[config.mk]
export PLATFORM = asap7
export DESIGN_NAME = controle_lampada
export DESIGN_NICKNAME = d
export VERILOG_FILES = /design/src/rtl/controle_pkg.sv /design/src/rtl/controle_lampada_sincronizador.sv /design/src/rtl/controle_lampada.sv
export SDC_FILE = /design/constraint.sdc
export NUM_CORES = 1
export LEC_CHECK = 0
export ABC_CLOCK_PERIOD_IN_PS = 349
export BUFFER_PORTS_ARGS = -buffer_cell BUFx2_ASAP7_75t_R
export CELL_PAD_IN_SITES_DETAIL_PLACEMENT = 0
export CELL_PAD_IN_SITES_GLOBAL_PLACEMENT = 1
export CORE_ASPECT_RATIO = 1.2
export CORE_MARGIN = 2.5
export CORE_UTILIZATION = 43
export CORNER = TC
export DETAILED_ROUTE_END_ITERATION = 16
export MAX_ROUTING_LAYER = M5
export PLACE_DENSITY = 0.82
export SLEW_MARGIN = 10
export SYNTH_ARGS = -nofsm -noshare
export SYNTH_HDL_FRONTEND = slang
export SYNTH_SLANG_ARGS = --single-unit
[constraint.sdc]
# times in ps, capacitances in fF
create_clock -name clk -period 349 [get_ports clk]
set_input_delay 69.8 -clock clk [delete_from_list [all_inputs] [get_ports clk]]
set_output_delay 69.8 -clock clk [all_outputs]
set_load 2 [all_outputs]
[src/rtl/controle_pkg.sv]
// Shared types and default constants for the lamp controller.
package controle_pkg;

  typedef enum logic [1:0] {
    AUTO_OFF = 2'b00,
    AUTO_ON  = 2'b01,
    MAN_OFF  = 2'b10,
    MAN_ON   = 2'b11
  } estado_t;

  localparam int HOLD_T_DEF = 30000;
  localparam int CNT_W_DEF  = 16;

endpackage

[src/rtl/controle_lampada_sincronizador.sv]
// Two-flop synchronizer for asynchronous level inputs, synchronous active-high reset.
module sincronizador #(
  parameter int W = 1
) (
  input  logic         clk,
  input  logic         rst,
  input  logic [W-1:0] d,
  output logic [W-1:0] q
);

  logic [W-1:0] meta;

  always_ff @(posedge clk) begin
    if (rst) begin
      meta <= '0;
      q    <= '0;
    end else begin
      meta <= d;
      q    <= meta;
    end
  end

endmodule

[src/rtl/controle_lampada.sv]
// Lamp controller: auto mode (presence + dark with hold timer) and manual mode
// toggled by push-button pulses A (mode) and B (lamp).
module controle_lampada
  import controle_pkg::*;
#(
  parameter int HOLD_T = HOLD_T_DEF,
  parameter int CNT_W  = CNT_W_DEF
) (
  input  logic             clk,
  input  logic             rst,
  input  logic             A,
  input  logic             B,
  input  logic             sensor_presenca,
  input  logic             escuro,
  output logic             lampada,
  output logic             modo_manual,
  output estado_t          estado,
  output logic [CNT_W-1:0] contador
);

  localparam logic [CNT_W-1:0] LIMITE = CNT_W'(HOLD_T - 1);

  logic pres_s;
  logic esc_s;

  sincronizador #(.W(1)) u_sinc_pres (
    .clk (clk),
    .rst (rst),
    .d   (sensor_presenca),
    .q   (pres_s)
  );

  sincronizador #(.W(1)) u_sinc_esc (
    .clk (clk),
    .rst (rst),
    .d   (escuro),
    .q   (esc_s)
  );

  // A and B are single-cycle event strobes with no ready: every cycle they are
  // high counts as one event, and A wins over B, sensors and timeout.
  always_ff @(posedge clk) begin
    if (rst) begin
      estado   <= AUTO_OFF;
      contador <= '0;
    end else if (A) begin
      case (estado)
        AUTO_OFF: estado <= MAN_OFF;
        AUTO_ON:  estado <= MAN_ON;
        default: begin
          estado   <= AUTO_OFF;
          contador <= '0;
        end
      endcase
    end else begin
      case (estado)
        AUTO_OFF: begin
          if (pres_s && esc_s) begin
            estado   <= AUTO_ON;
            contador <= '0;
          end
        end
        AUTO_ON: begin
          if (pres_s) begin
            contador <= '0;
          end else if (contador >= LIMITE) begin
            estado   <= AUTO_OFF;
            contador <= '0;
          end else begin
            contador <= contador + 1'b1;
          end
        end
        MAN_OFF: if (B) estado <= MAN_ON;
        MAN_ON:  if (B) estado <= MAN_OFF;
        default: begin
          estado   <= AUTO_OFF;
          contador <= '0;
        end
      endcase
    end
  end

  assign lampada     = (estado == AUTO_ON) || (estado == MAN_ON);
  assign modo_manual = (estado == MAN_OFF) || (estado == MAN_ON);

endmodule

Word level (Yosys, flattened, before mapping). Index checks and enable logic that the tools add are counted.

Add/sub/neg operators: 1. $lt $le $gt $ge: 1. Equality and inequality tests: 9. Mux-type cells: 14. Reductions and logical operators: 8.

Operator list (number): $mux 16 (5); $pmux 16 s2 (1); $add 16x1->16 const B (1); $ge 16x15->1 const B (1); $ne 3x3->1 const B (5); $mux 2 (6); $pmux 2 s4 (1); $reduce_and 5->1 (1); $eq 2x2->1 const B (2); $pmux 2 s2 (1); $reduce_and 3->1 (1); $reduce_bool 3->1 (1); $eq 2x1->1 const B (1); $logic_not 2->1 (1); $logic_or 1x1->1 (2); $ne 2x2->1 const B (1); $reduce_or 2->1 (1); $logic_and 1x1->1 (1).

Bits in registers: 22. Input port bits: 6. Output and inout port bits: 20. Logic and storage cells: 39.

Depth between registers and ports, before layout. Gate-level depths: netlist (run 1).

Depth after elaboration: 5. Mapped depth: 6. Depth with buffers taken out: 5.

Modules after synthesis. From an unflattened synthesis (run 1), not the netlist that was laid out.

Cell total of the unflattened synthesis: 143. Area total of the unflattened synthesis: 17.117 um^2.

By module, submodules not included: controle_lampada (times used 1, cells each 131, area each 15.280 um^2, sequential area each 4.957 um^2); sincronizador (times used 2, cells each 6, area each 0.919 um^2, sequential area each 0.583 um^2).

Worst setup path after synthesis (run 1). Ideal clock, no wire load.

Path kind: reg-to-reg. From: reg estado[1]. To: reg contador[10]. Setup time: 20.2 ps. Data arrival time: 273.9 ps. Required time: 328.8 ps. Setup slack: 54.9 ps. Stages on the path, launching flop included: 7. Path buffers: 1. Clock period less this slack: 294.1 ps. Cells stage by stage: DFFHQNx1 INVx4 OR3x1 BUFx6f AOI211x1 AND5x1 OA211x2.

Cells in the longest elaborated chain, start to end: 4. Elaborated cells on any way between the ends: 9. Classes of those cells: 3 x eq/ne; 2 x mux; 4 x reduce/logical.

Ends and longest elaborated chain: from (decl) (RTL line controle_lampada.sv:17) `output estado_t estado,`; from (signal assigned) (RTL line controle_lampada.sv:44) `estado <= AUTO_OFF;`; from (signal assigned) (RTL line controle_lampada.sv:48) `AUTO_OFF: estado <= MAN_OFF;`; from (signal assigned) (RTL line controle_lampada.sv:49) `AUTO_ON: estado <= MAN_ON;`; $eq 2x1->1 / $logic_not 2->1 (equally long branches) (RTL line controle_lampada.sv:47, controle_lampada.sv:56); $reduce_or 2->1 (no source line); $ne 2x2->1 (no source line); $reduce_and 3->1 (no source line); to (signal assigned) (RTL line controle_lampada.sv:70) `contador <= contador + 1'b1;`; to (decl) (RTL line controle_lampada.sv:18) `output logic [CNT_W-1:0] contador`.

Parallel ways exist; a longest one is shown, timed or not. A chain may end at the register's enable or synchronous reset.

Worst setup path in the final report (run 1).
From: reg contador[2]. To: reg contador[0].

Cells in the longest elaborated chain, start to end: 5.

Ends and longest elaborated chain: $ge 16x15->1 (RTL line controle_lampada.sv:66) `end else if (contador >= LIMITE) begin`; $mux 16 (RTL line controle_lampada.sv:66); $mux 16 (RTL line controle_lampada.sv:64) `if (pres_s) begin`; $pmux 16 s2 (RTL line controle_lampada.sv:56) `case (estado)`; $mux 16 (RTL line controle_lampada.sv:46) `end else if (A) begin`.

Every way passes these cells.

==> results of run 1 <==
==> power groups by stage <==
stage                     combinational (mW)  sequential, mW  clock [mW]
after floorplan                       0.0127          0.0773           0
after global placement                0.0161          0.0776           0
after detailed placement              0.0163          0.0776           0
after CTS                             0.0163          0.0744      0.0333
after global routing                  0.0171          0.0745      0.0351
final                                 0.0162          0.0744      0.0329
==> through the flow <==
stage,std cells,power (mW)
after floorplan,133,0.0901
after global placement,203,0.0937
after detailed placement,203,0.0939
after CTS,207,0.124
after global routing,207,0.127
final,207,0.123
==> final cells by class <==
cell class | count | share of cell area
Inverter | 24 | 0.0545
Tap cell | 48 | 0.0688
Tie cell | 1 | 0.00215
Timing Repair Buffer | 29 | 0.108
Multi-Input combinational cell | 80 | 0.452
Sequential cell | 21 | 0.301
Clock buffer | 4 | 0.0143
==> cell usage in the layout, fill, tap and decap left out <==
master and instances:
OA21x2 1, BUFx3 5, OA31x2 1, AOI211x1 2, NOR2x1 4, BUFx2 28, OR2x2 1, INVx4 1
XNOR2x2 2, AND2x2 3, AO211x2 1, DFFHQNx1 21, TIELOx1 1, OAI21x1 2, AND4x1 11, NAND2x2 1
NAND2x1 3, OA211x2 6, OR4x1 3, AND5x1 2, AO32x1 1, INVx1 22, OR5x1 2, AO21x1 6
INVx2 1, AND3x1 6, AO31x2 5, AO221x1 3, AOI21x1 1, OR3x1 13
==> per-layer routing <==
layer,global-route usage,vias to the layer above,part of all wire
M5,0.0196,0,0.066
M2,0.0615,678,0.37
M3,0.0608,49,0.45
M6,-,0,0
M7,-,-,0
M4,0.0176,12,0.11
M1,-,528,-
==> registers in the layout, indices dropped and copies added, names as in the netlist <==
register          count
contador             15
estado                2
u_sinc_esc.meta       1
u_sinc_esc.q          1
u_sinc_pres.meta      1
u_sinc_pres.q         1
==> critical path, delay by kind of cell, from the launching register on <==
family / cells / cell delay [ps]
DFF: 1 / 70
and+or+nand+nor: 2 / 88
AOI/OAI and AO/OA: 3 / 134
==> cell families (layout without fill, tap and decap cells) <==
group,after synthesis,in the layout,share of synthesized area
AND/OR/NAND/NOR,49,49,0.274
flip-flops,21,21,0.359
XOR/XNOR,2,2,0.0188
buffers and inverters,31,57,0.0992
other,1,1,0.00257
AO/OA/AOI/OAI,29,29,0.246
==> final timing paths <==
| path | cells past startpoint | endpoint | from |
|---|---|---|---|
| min reg2reg | 1 | u_sinc_esc.q | u_sinc_esc.meta |
| max reg2reg | 5 | contador[0] | contador[2] |
| max | 5 | contador[0] | contador[2] |
| min | 2 | u_sinc_pres.q | rst |
==> metrics, run 1 <==
die height=11.9 um; Crit-path slowest cell=DFFHQNx1; post-route ant nets=0; drt first pass iters=2; post-DP HPWL=277 um; postcts setup bufs=0; Max Slew Vio Count=0; Rel. slew slack=0.808; Clk Tree Root Cell=BUFx2; Overflow after GRT=0; Psw=0.0322 mW; DR DRC count=0; Flop pwr share=0.602; top cells by area, synth=DFFHQNx1 (36%), AO31x2 (6.8%), OR3x1 (6.7%); Starting Density=0.464; CP max FO=9; hold_buf cts=0; Final Cycle Share=0.846; Synth area leader=DFFHQNx1; M3 WL post-DR=~160 um; die width=roughly 11 um; combinational share of power=0.131; Worst-Skew Late Latency=approximately 47 ps; vias=around 1,300; TritonCTS clock tree=done; CTS Sinks=21; CTS H-tree depth=1; flops & latches, synth=21; synthesized area=approximately 17 um^2; Syn Area/Cell=approximately 0.13 um^2; clock skew=4.73 ps; synthesized net count=around 140; DR WL/cell=1.68 um; cell area after layout=approximately 20 um^2; Tot GR Track Use=0.0422; worst-case clock buffer depth=2; vias in the first global route=around 1,200; RePlAce Congestion=between 0.5 and 0.6; row cnt=24; unrepaired setup endpoints after global routing=false; # IOs=26; Slew @ Worst Pin=61.3 ps; Worst-path clk slew=around 37 ps; PwrDens=approximately 6100 mW/mm^2; status=finished, final reports clean; required time of the critical path=394 ps; Multi-input gate area=between 9 and 10 um^2; slack of the critical path=53.7 ps; slowest stage delay, CP=about 70 ps; Worst Setup Slack post-DPL=between 50 and 60 ps; area share of the largest cell type after synthesis=0.359; Post-Route WL=approximately 350 um; Num CTS Buffers=3; ordered cell list for the critical path=OR4x1, OR3x1, AO221x1, AO32x1, OA211x2; DRT iter0 DRCs=43; wl on M2=128 um; n_diodes=0; full die area=between 100 and 150 um^2; Hold Slack=33.1 ps; Hold WC Path Type=input port to register; M4 wire len=about 37 um; Layout Nets=about 170; Synth async-reset ratio=0; FMAX=3390 MHz; Final Hold Fails=0; DR vias/cell=roughly 6.1; filler cell count=a little over 200; Primary FF master, synth=DFFHQNx1; clock network power share=0.266; share of cells above drive strength 1=0.352; largest net degree at the start of global routing=19; crit path kind=register to register; Leak=roughly 18 nW; CP Capture Type=register; global-route wire length before repair=around 530 um; Ys Warns=1; flop2flop setup slack=roughly 54 ps; Layout Utilization=0.554; synthesized instance count=~130; Setup TNS Final=0 ps; Int Pwr=slightly above 0.09 mW; max-cap viol count=0; Period minus WS final=between 200 and 300 ps; input/output buffers=24; Core ar.=between 30 and 40 um^2; most numerous cell in the Yosys netlist=INVx1; Peak VDD IR=approximately 2600 uV; Worst setup SP type=register; area grow syn2layout=19.3%; Switching Share=0.261; CP Data Arrival Time=340 ps; post-synth cell types=30; Resized Gates After CTS=0; most frequent cells after synthesis=INVx1 (22), DFFHQNx1 (21), OR3x1 (13), AND4x1 (11); setup violators final=0; cell area after placement=around 20 um^2; Register Area=6.12 um^2; sequential-to-total area share from yosys stat=0.359
Note: power is estimated with default switching activity, not from simulation.
==> inputs of run 2 (changes only) <==
- ABC_AREA: default -> 1
- ABC_CLOCK_PERIOD_IN_PS: 349 -> 273
- CORE_UTILIZATION: 43 -> 44
- PLACE_DENSITY: 0.82 -> 0.81
- clock period: 349 -> 273 ps (I/O delays scaled with it)
==> run 2 against run 1 <==
Setup slack got worse by 43 ps. Combinational power rose by 110%. Die area rose by 6.5%. Register-to-register slack got worse by 43 ps. Largest cell class unchanged. Via count fell by 9.9%. Synthesized area rose by 14%. Design area rose by 13%. Utilization fell by 0.92 points. Synthesized cell count rose by 9.0%.
==> metrics, run 2 <==
M4 wire len=roughly 33 um; FMAX=approximately 3800 MHz; TritonCTS clock tree=done; largest net degree at the start of global routing=12; DR WL/cell=around 1.4 um; Max Slew Vio Count=0; Psw=0.0531 mW; CTS Sinks=21; unrepaired setup endpoints after global routing=false; flops & latches, synth=21; Synth area leader=DFFHQNx1; CP Data Arrival Time=296 ps; Core ar.=around 42 um^2; drt first pass iters=2; postcts setup bufs=0; top cells by area, synth=DFFHQNx1 (31%), NOR2x2 (9.7%), OAI21x1 (6.0%); input/output buffers=24; r2r startpoint=estado[1]; DR vias/cell=roughly 5; Slew @ Worst Pin=77.2 ps; vias=approximately 1,100; crit path from=estado[1]; Final Hold Fails=0; hold_buf cts=0; flip-flop count of the largest register after layout=15; biggest regs=contador: 15 flops, estado: 2 flops; DRT iter0 DRCs=13; Worst setup SP type=register; post-route ant nets=0; Primary FF master, synth=DFFHQNx1; Starting Density=0.464; synthesized net count=around 150; clock skew=3.68 ps; global-route wire length before repair=roughly 550 um; Worst-path clk slew=between 30 and 40 ps; row cnt=26; Hold Startpoint=rst; Period minus WS final=262 ps; Setup TNS Final=0 ps; most numerous cell in the Yosys netlist=DFFHQNx1; placed instance count=about 220; Syn Area/Cell=~0.13 um^2; Num CTS Buffers=3; most frequent cells after synthesis=DFFHQNx1 (21), INVx1 (18), NOR2x1 (13), NOR2x2 (13), NAND2x1 (11); Overflow after GRT=0; CP Capture Type=register; sequential-to-total area share from yosys stat=0.314; Leak=slightly below 20 nW; full die area=roughly 140 um^2; Switching Share=0.305; Largest Register=contador; die height=around 12 um; M3 WL post-DR=about 150 um; Ys Warns=1; post-synth cell types=30; Rel. slew slack=0.759; Tot GR Track Use=0.0397; non-filler instance count after layout=roughly 230; post-DP HPWL=roughly 280 um; Flop pwr share=0.553; Clk Tree Root Cell=BUFx2; Hold Slack=approximately 19 ps; cell area after placement=22.6 um^2; required time of the critical path=307 ps; setup violators final=0; crit path kind=register to register; CP max FO=5; die width=around 11 um; Synth async-reset ratio=0; Hold WC Path Type=input port to register; clock network power share=0.248; wl on M2=between 100 and 150 um; Peak VDD IR=~1600 uV; filler cell count=~230; synthesized area=19.5 um^2; Layout Utilization=0.544; Worst-Skew Late Latency=roughly 47 ps; vias in the first global route=about 1,200; Final Cycle Share=0.960; RePlAce Congestion=0.533; Int Pwr=between 0.1 and 0.15 mW; # IOs=26; CTS H-tree depth=1; n_diodes=0; combinational share of power=0.199; max-cap viol count=0; DR DRC count=0; worst-case clock buffer depth=2; Post-Route WL=about 320 um; area share of the largest cell type after synthesis=0.314; most frequent cells in the layout=BUFx2 (28), DFFHQNx1 (21), INVx1 (18); share of cells above drive strength 1=0.431; synthesized instance count=roughly 150; area grow syn2layout=17.4%; status=finished, final reports clean; most common cell after layout, fill and taps aside=BUFx2; cell area after layout=22.9 um^2; Layout Nets=~180; PwrDens=between 7000 and 8000 mW/mm^2; Resized Gates After CTS=0
-- run 2: changes by cell type in the layout (fill, tap and decap cells not counted), moves of 5 or more --
cell / delta
NAND2x1: +8
AO31x2: -5
XOR2x2: +5
NOR2x2: +13
OA211x2: -5
OR3x1: -11
AND4x1: -10
OAI21x1: +8
NOR2x1: +9
-- run 2: path summary, 6_finish.rpt --
check | endpoint | slack (ps) | depth (start not counted)
hold reg to reg | u_sinc_pres.q | 49 | 1
setup / recovery | contador[11] | 11 | 6
setup reg to reg | contador[11] | 11 | 6
hold / removal | contador[14] | 19 | 2
-- run 2: layer usage --
layer	GRT usage	part of all wire
M2	0.0576	0.37
M6	-	0
M7	-	0
M5	0.0127	0.060
M3	0.0614	0.47
M4	0.0168	0.10
-- run 2: cell type report --
type / instances / area, um^2 / share of cell area
Clock buffer: 4 / 0.292 / 0.0127
Inverter: 24 / 1.20 / 0.0522
Multi-Input combinational cell: 93 / 11.4 / 0.496
Sequential cell: 21 / 6.12 / 0.267
Tap cell: 52 / 1.52 / 0.0662
Tie cell: 1 / 0.0437 / 0.00191
Timing Repair Buffer: 31 / 2.36 / 0.103
-- run 2: power by group through the flow --
stage	registers, mW	clock network (mW)	logic (mW)
CTS	0.0963	0.0439	0.0353
global route	0.0964	0.0459	0.0364
global placement	0.100	0	0.0349
finish	0.0963	0.0431	0.0346
detailed placement	0.100	0	0.0352
floorplan	0.100	0	0.0290
-- run 2: kinds of logic after synthesis --
kind of cell / synth area share
buf+inv: 0.101
compound gates: 0.129
xor+xnor: 0.0590
other cells: 0.00224
flops: 0.314
simple gates: 0.395
-- run 2: worst max-delay path, stage by stage, from the launching register on --
cell,delay [ps]
DFFHQNx1,78
XOR2x1,36
OAI21x1,38
NOR2x2,28
NAND2x2,21
OA21x2,32
NOR3x2,13
-- run 2: through the flow --
step / setup WS [ps] / power (mW)
6_report: 10.9 / 0.174
4_1_cts: 10.3 / 0.176
5_1_grt: 0.0579 / 0.179
2_1_floorplan: 16.0 / 0.129
3_5_place_dp: 10.8 / 0.136
3_3_place_gp: 14.3 / 0.135
==> inputs of run 3 (changes only) <==
- ABC_AREA: 1 -> default
- CORE_MARGIN: 2.5 -> 2
- CORE_UTILIZATION: 44 -> 43
- PLACE_DENSITY: 0.81 -> 0.82
- REMOVE_ABC_BUFFERS: default -> 1
==> run 3 against run 2 <==
Utilization is 5.0 points higher. Design area is 4.7% lower. Clock-buffer cell count stayed put.
==> metrics, run 3 (synthesis gave the netlist of run 1 again) <==
TritonCTS clock tree=done; FMAX=3770 MHz; clock network power share=0.262; r2r startpoint=u_sinc_pres.q; Leak=a little over 20 nW; hold_buf cts=0; setup violators final=0; share of cells above drive strength 1=0.415; Period minus WS final=between 200 and 300 ps; Post-Route WL=between 300 and 400 um; DR vias/cell=between 6 and 7; postcts setup bufs=0; vias=between 1,000 and 1,500; most frequent cells in the layout=BUFx2 (28), INVx1 (22), BUFx3 (22); required time of the critical path=about 320 ps; vias in the first global route=around 1,300; Buf/Inv on CP=1; RePlAce Congestion=0.549; PwrDens=about 7400 mW/mm^2; die height=about 11 um; Core ar.=between 30 and 40 um^2; Layout Nets=183; Overflow after GRT=0; status=finished, final reports clean; WP depth=6; Final Hold Fails=0; Design Power=approximately 0.16 mW; Rel. slew slack=0.856; CTS Sinks=21; Psw=0.0423 mW; Switching Share=0.261; crit path to=contador[10]; placed instance count=approximately 220; Worst setup SP type=register; combinational share of power=0.157; area grow syn2layout=28.1%; row cnt=24; FF-to-FF End=contador[10]; max-cap viol count=0; Tot GR Track Use=0.0537; CTS H-tree depth=1; Resized Gates After CTS=0; Crit path max-delay family=compound AO/OA/AOI/OAI gates; Layout Utilization=0.594; Crit-path slowest cell=DFFHQNx1; crit path kind=register to register; flop2flop setup slack=8 ps; post-DP HPWL=between 300 and 400 um; Final Cycle Share=0.972; DR DRC count=0; clock skew=5.05 ps; global-route wire length before repair=~580 um; DR WL/cell=1.66 um; Setup TNS Final=0 ps; Starting Density=0.464; Hold WC Path Type=input port to register; CP max FO=9; full die area=106 um^2; Max Slew Vio Count=0; worst-case clock buffer depth=2; Multi-input gate area=between 9 and 10 um^2; DRT iter0 DRCs=33; M3 WL post-DR=193 um; post-route ant nets=0; Worst Setup Slack post-DPL=9.60 ps; # IOs=26; Worst-Skew Late Latency=47 ps; Int Pwr=about 0.12 mW; Worst-path clk slew=roughly 37 ps; cells on worst reg2reg path=6; non-filler instance count after layout=224; M4 wire len=roughly 31 um; ordered cell list for the critical path=OA21x2, OR3x1, BUFx3, AO211x2, OA31x2, OA211x2; CP Capture Type=register; filler cell count=roughly 210; Register Area=6.12 um^2; die width=roughly 9.7 um; Num CTS Buffers=3; crit path from=u_sinc_pres.q; Peak VDD IR=about 2800 uV; unrepaired setup endpoints after global routing=false; drt first pass iters=2; Slew @ Worst Pin=around 46 ps; CP Data Arrival Time=311 ps; input/output buffers=24; biggest regs=contador: 15 flops, estado: 2 flops; most common cell after layout, fill and taps aside=BUFx2; Flop pwr share=0.581; Clk Tree Root Cell=BUFx2; wl on M2=approximately 130 um; n_diodes=0; slowest stage delay, CP=between 60 and 70 ps; slack of the critical path=between 7 and 8 ps; Largest Register=contador; largest net degree at the start of global routing=19; flip-flop count of the largest register after layout=15
==> run 3: how the worst min path moves through the flow <==
stage                                from             to  slack, ps  depth (start not counted)
after global routing                  rst  u_sinc_pres.q         15                          2
final                                 rst  u_sinc_pres.q         16                          2
after detailed placement  u_sinc_esc.meta   u_sinc_esc.q         50                          1
after global placement    u_sinc_esc.meta   u_sinc_esc.q         48                          1
after floorplan           u_sinc_esc.meta   u_sinc_esc.q         48                          1
after CTS                             rst  u_sinc_pres.q         16                          2
==> run 3: per-layer routing <==
metal  vias up  part of all wire  track usage
M1         562                 -            -
M2         719              0.35       0.0776
M3          68              0.52       0.0878
M4          13             0.083       0.0149
M5           0             0.038       0.0195
M6           0                 0            -
M7           -                 0            -
==> run 3: metrics by stage <==
stage,area [um^2],hold slack (ps)
detailed placement,21.4,49.9
global route,21.8,15.2
CTS,21.7,16.2
floorplan,16.5,47.7
global placement,21.4,48.3
finish,21.8,15.5
==> run 3: area by class of cell <==
class,count,share of cell area
multi-input combinational,80,0.421
sequential,21,0.281
timing repair buffer,46,0.168
tap,48,0.0641
inverter,24,0.0508
clock buffer,4,0.0134
tie,1,0.00200
==> run 3: power by group through the flow <==
stage / clock network [mW] / logic (mW) / registers [mW]
5_1_grt: 0.0447 / 0.0268 / 0.0942
2_1_floorplan: 0 / 0.0139 / 0.0989
4_1_cts: 0.0422 / 0.0255 / 0.0942
6_report: 0.0424 / 0.0254 / 0.0941
3_3_place_gp: 0 / 0.0252 / 0.0982
3_5_place_dp: 0 / 0.0253 / 0.0983
==> run 3: worst register-to-register path, stage by stage (launching register included) <==
cell      delay [ps]
DFFHQNx1          65
OA21x2            33
OR3x1             37
BUFx3             29
AO211x2           38
OA31x2            30
OA211x2           31
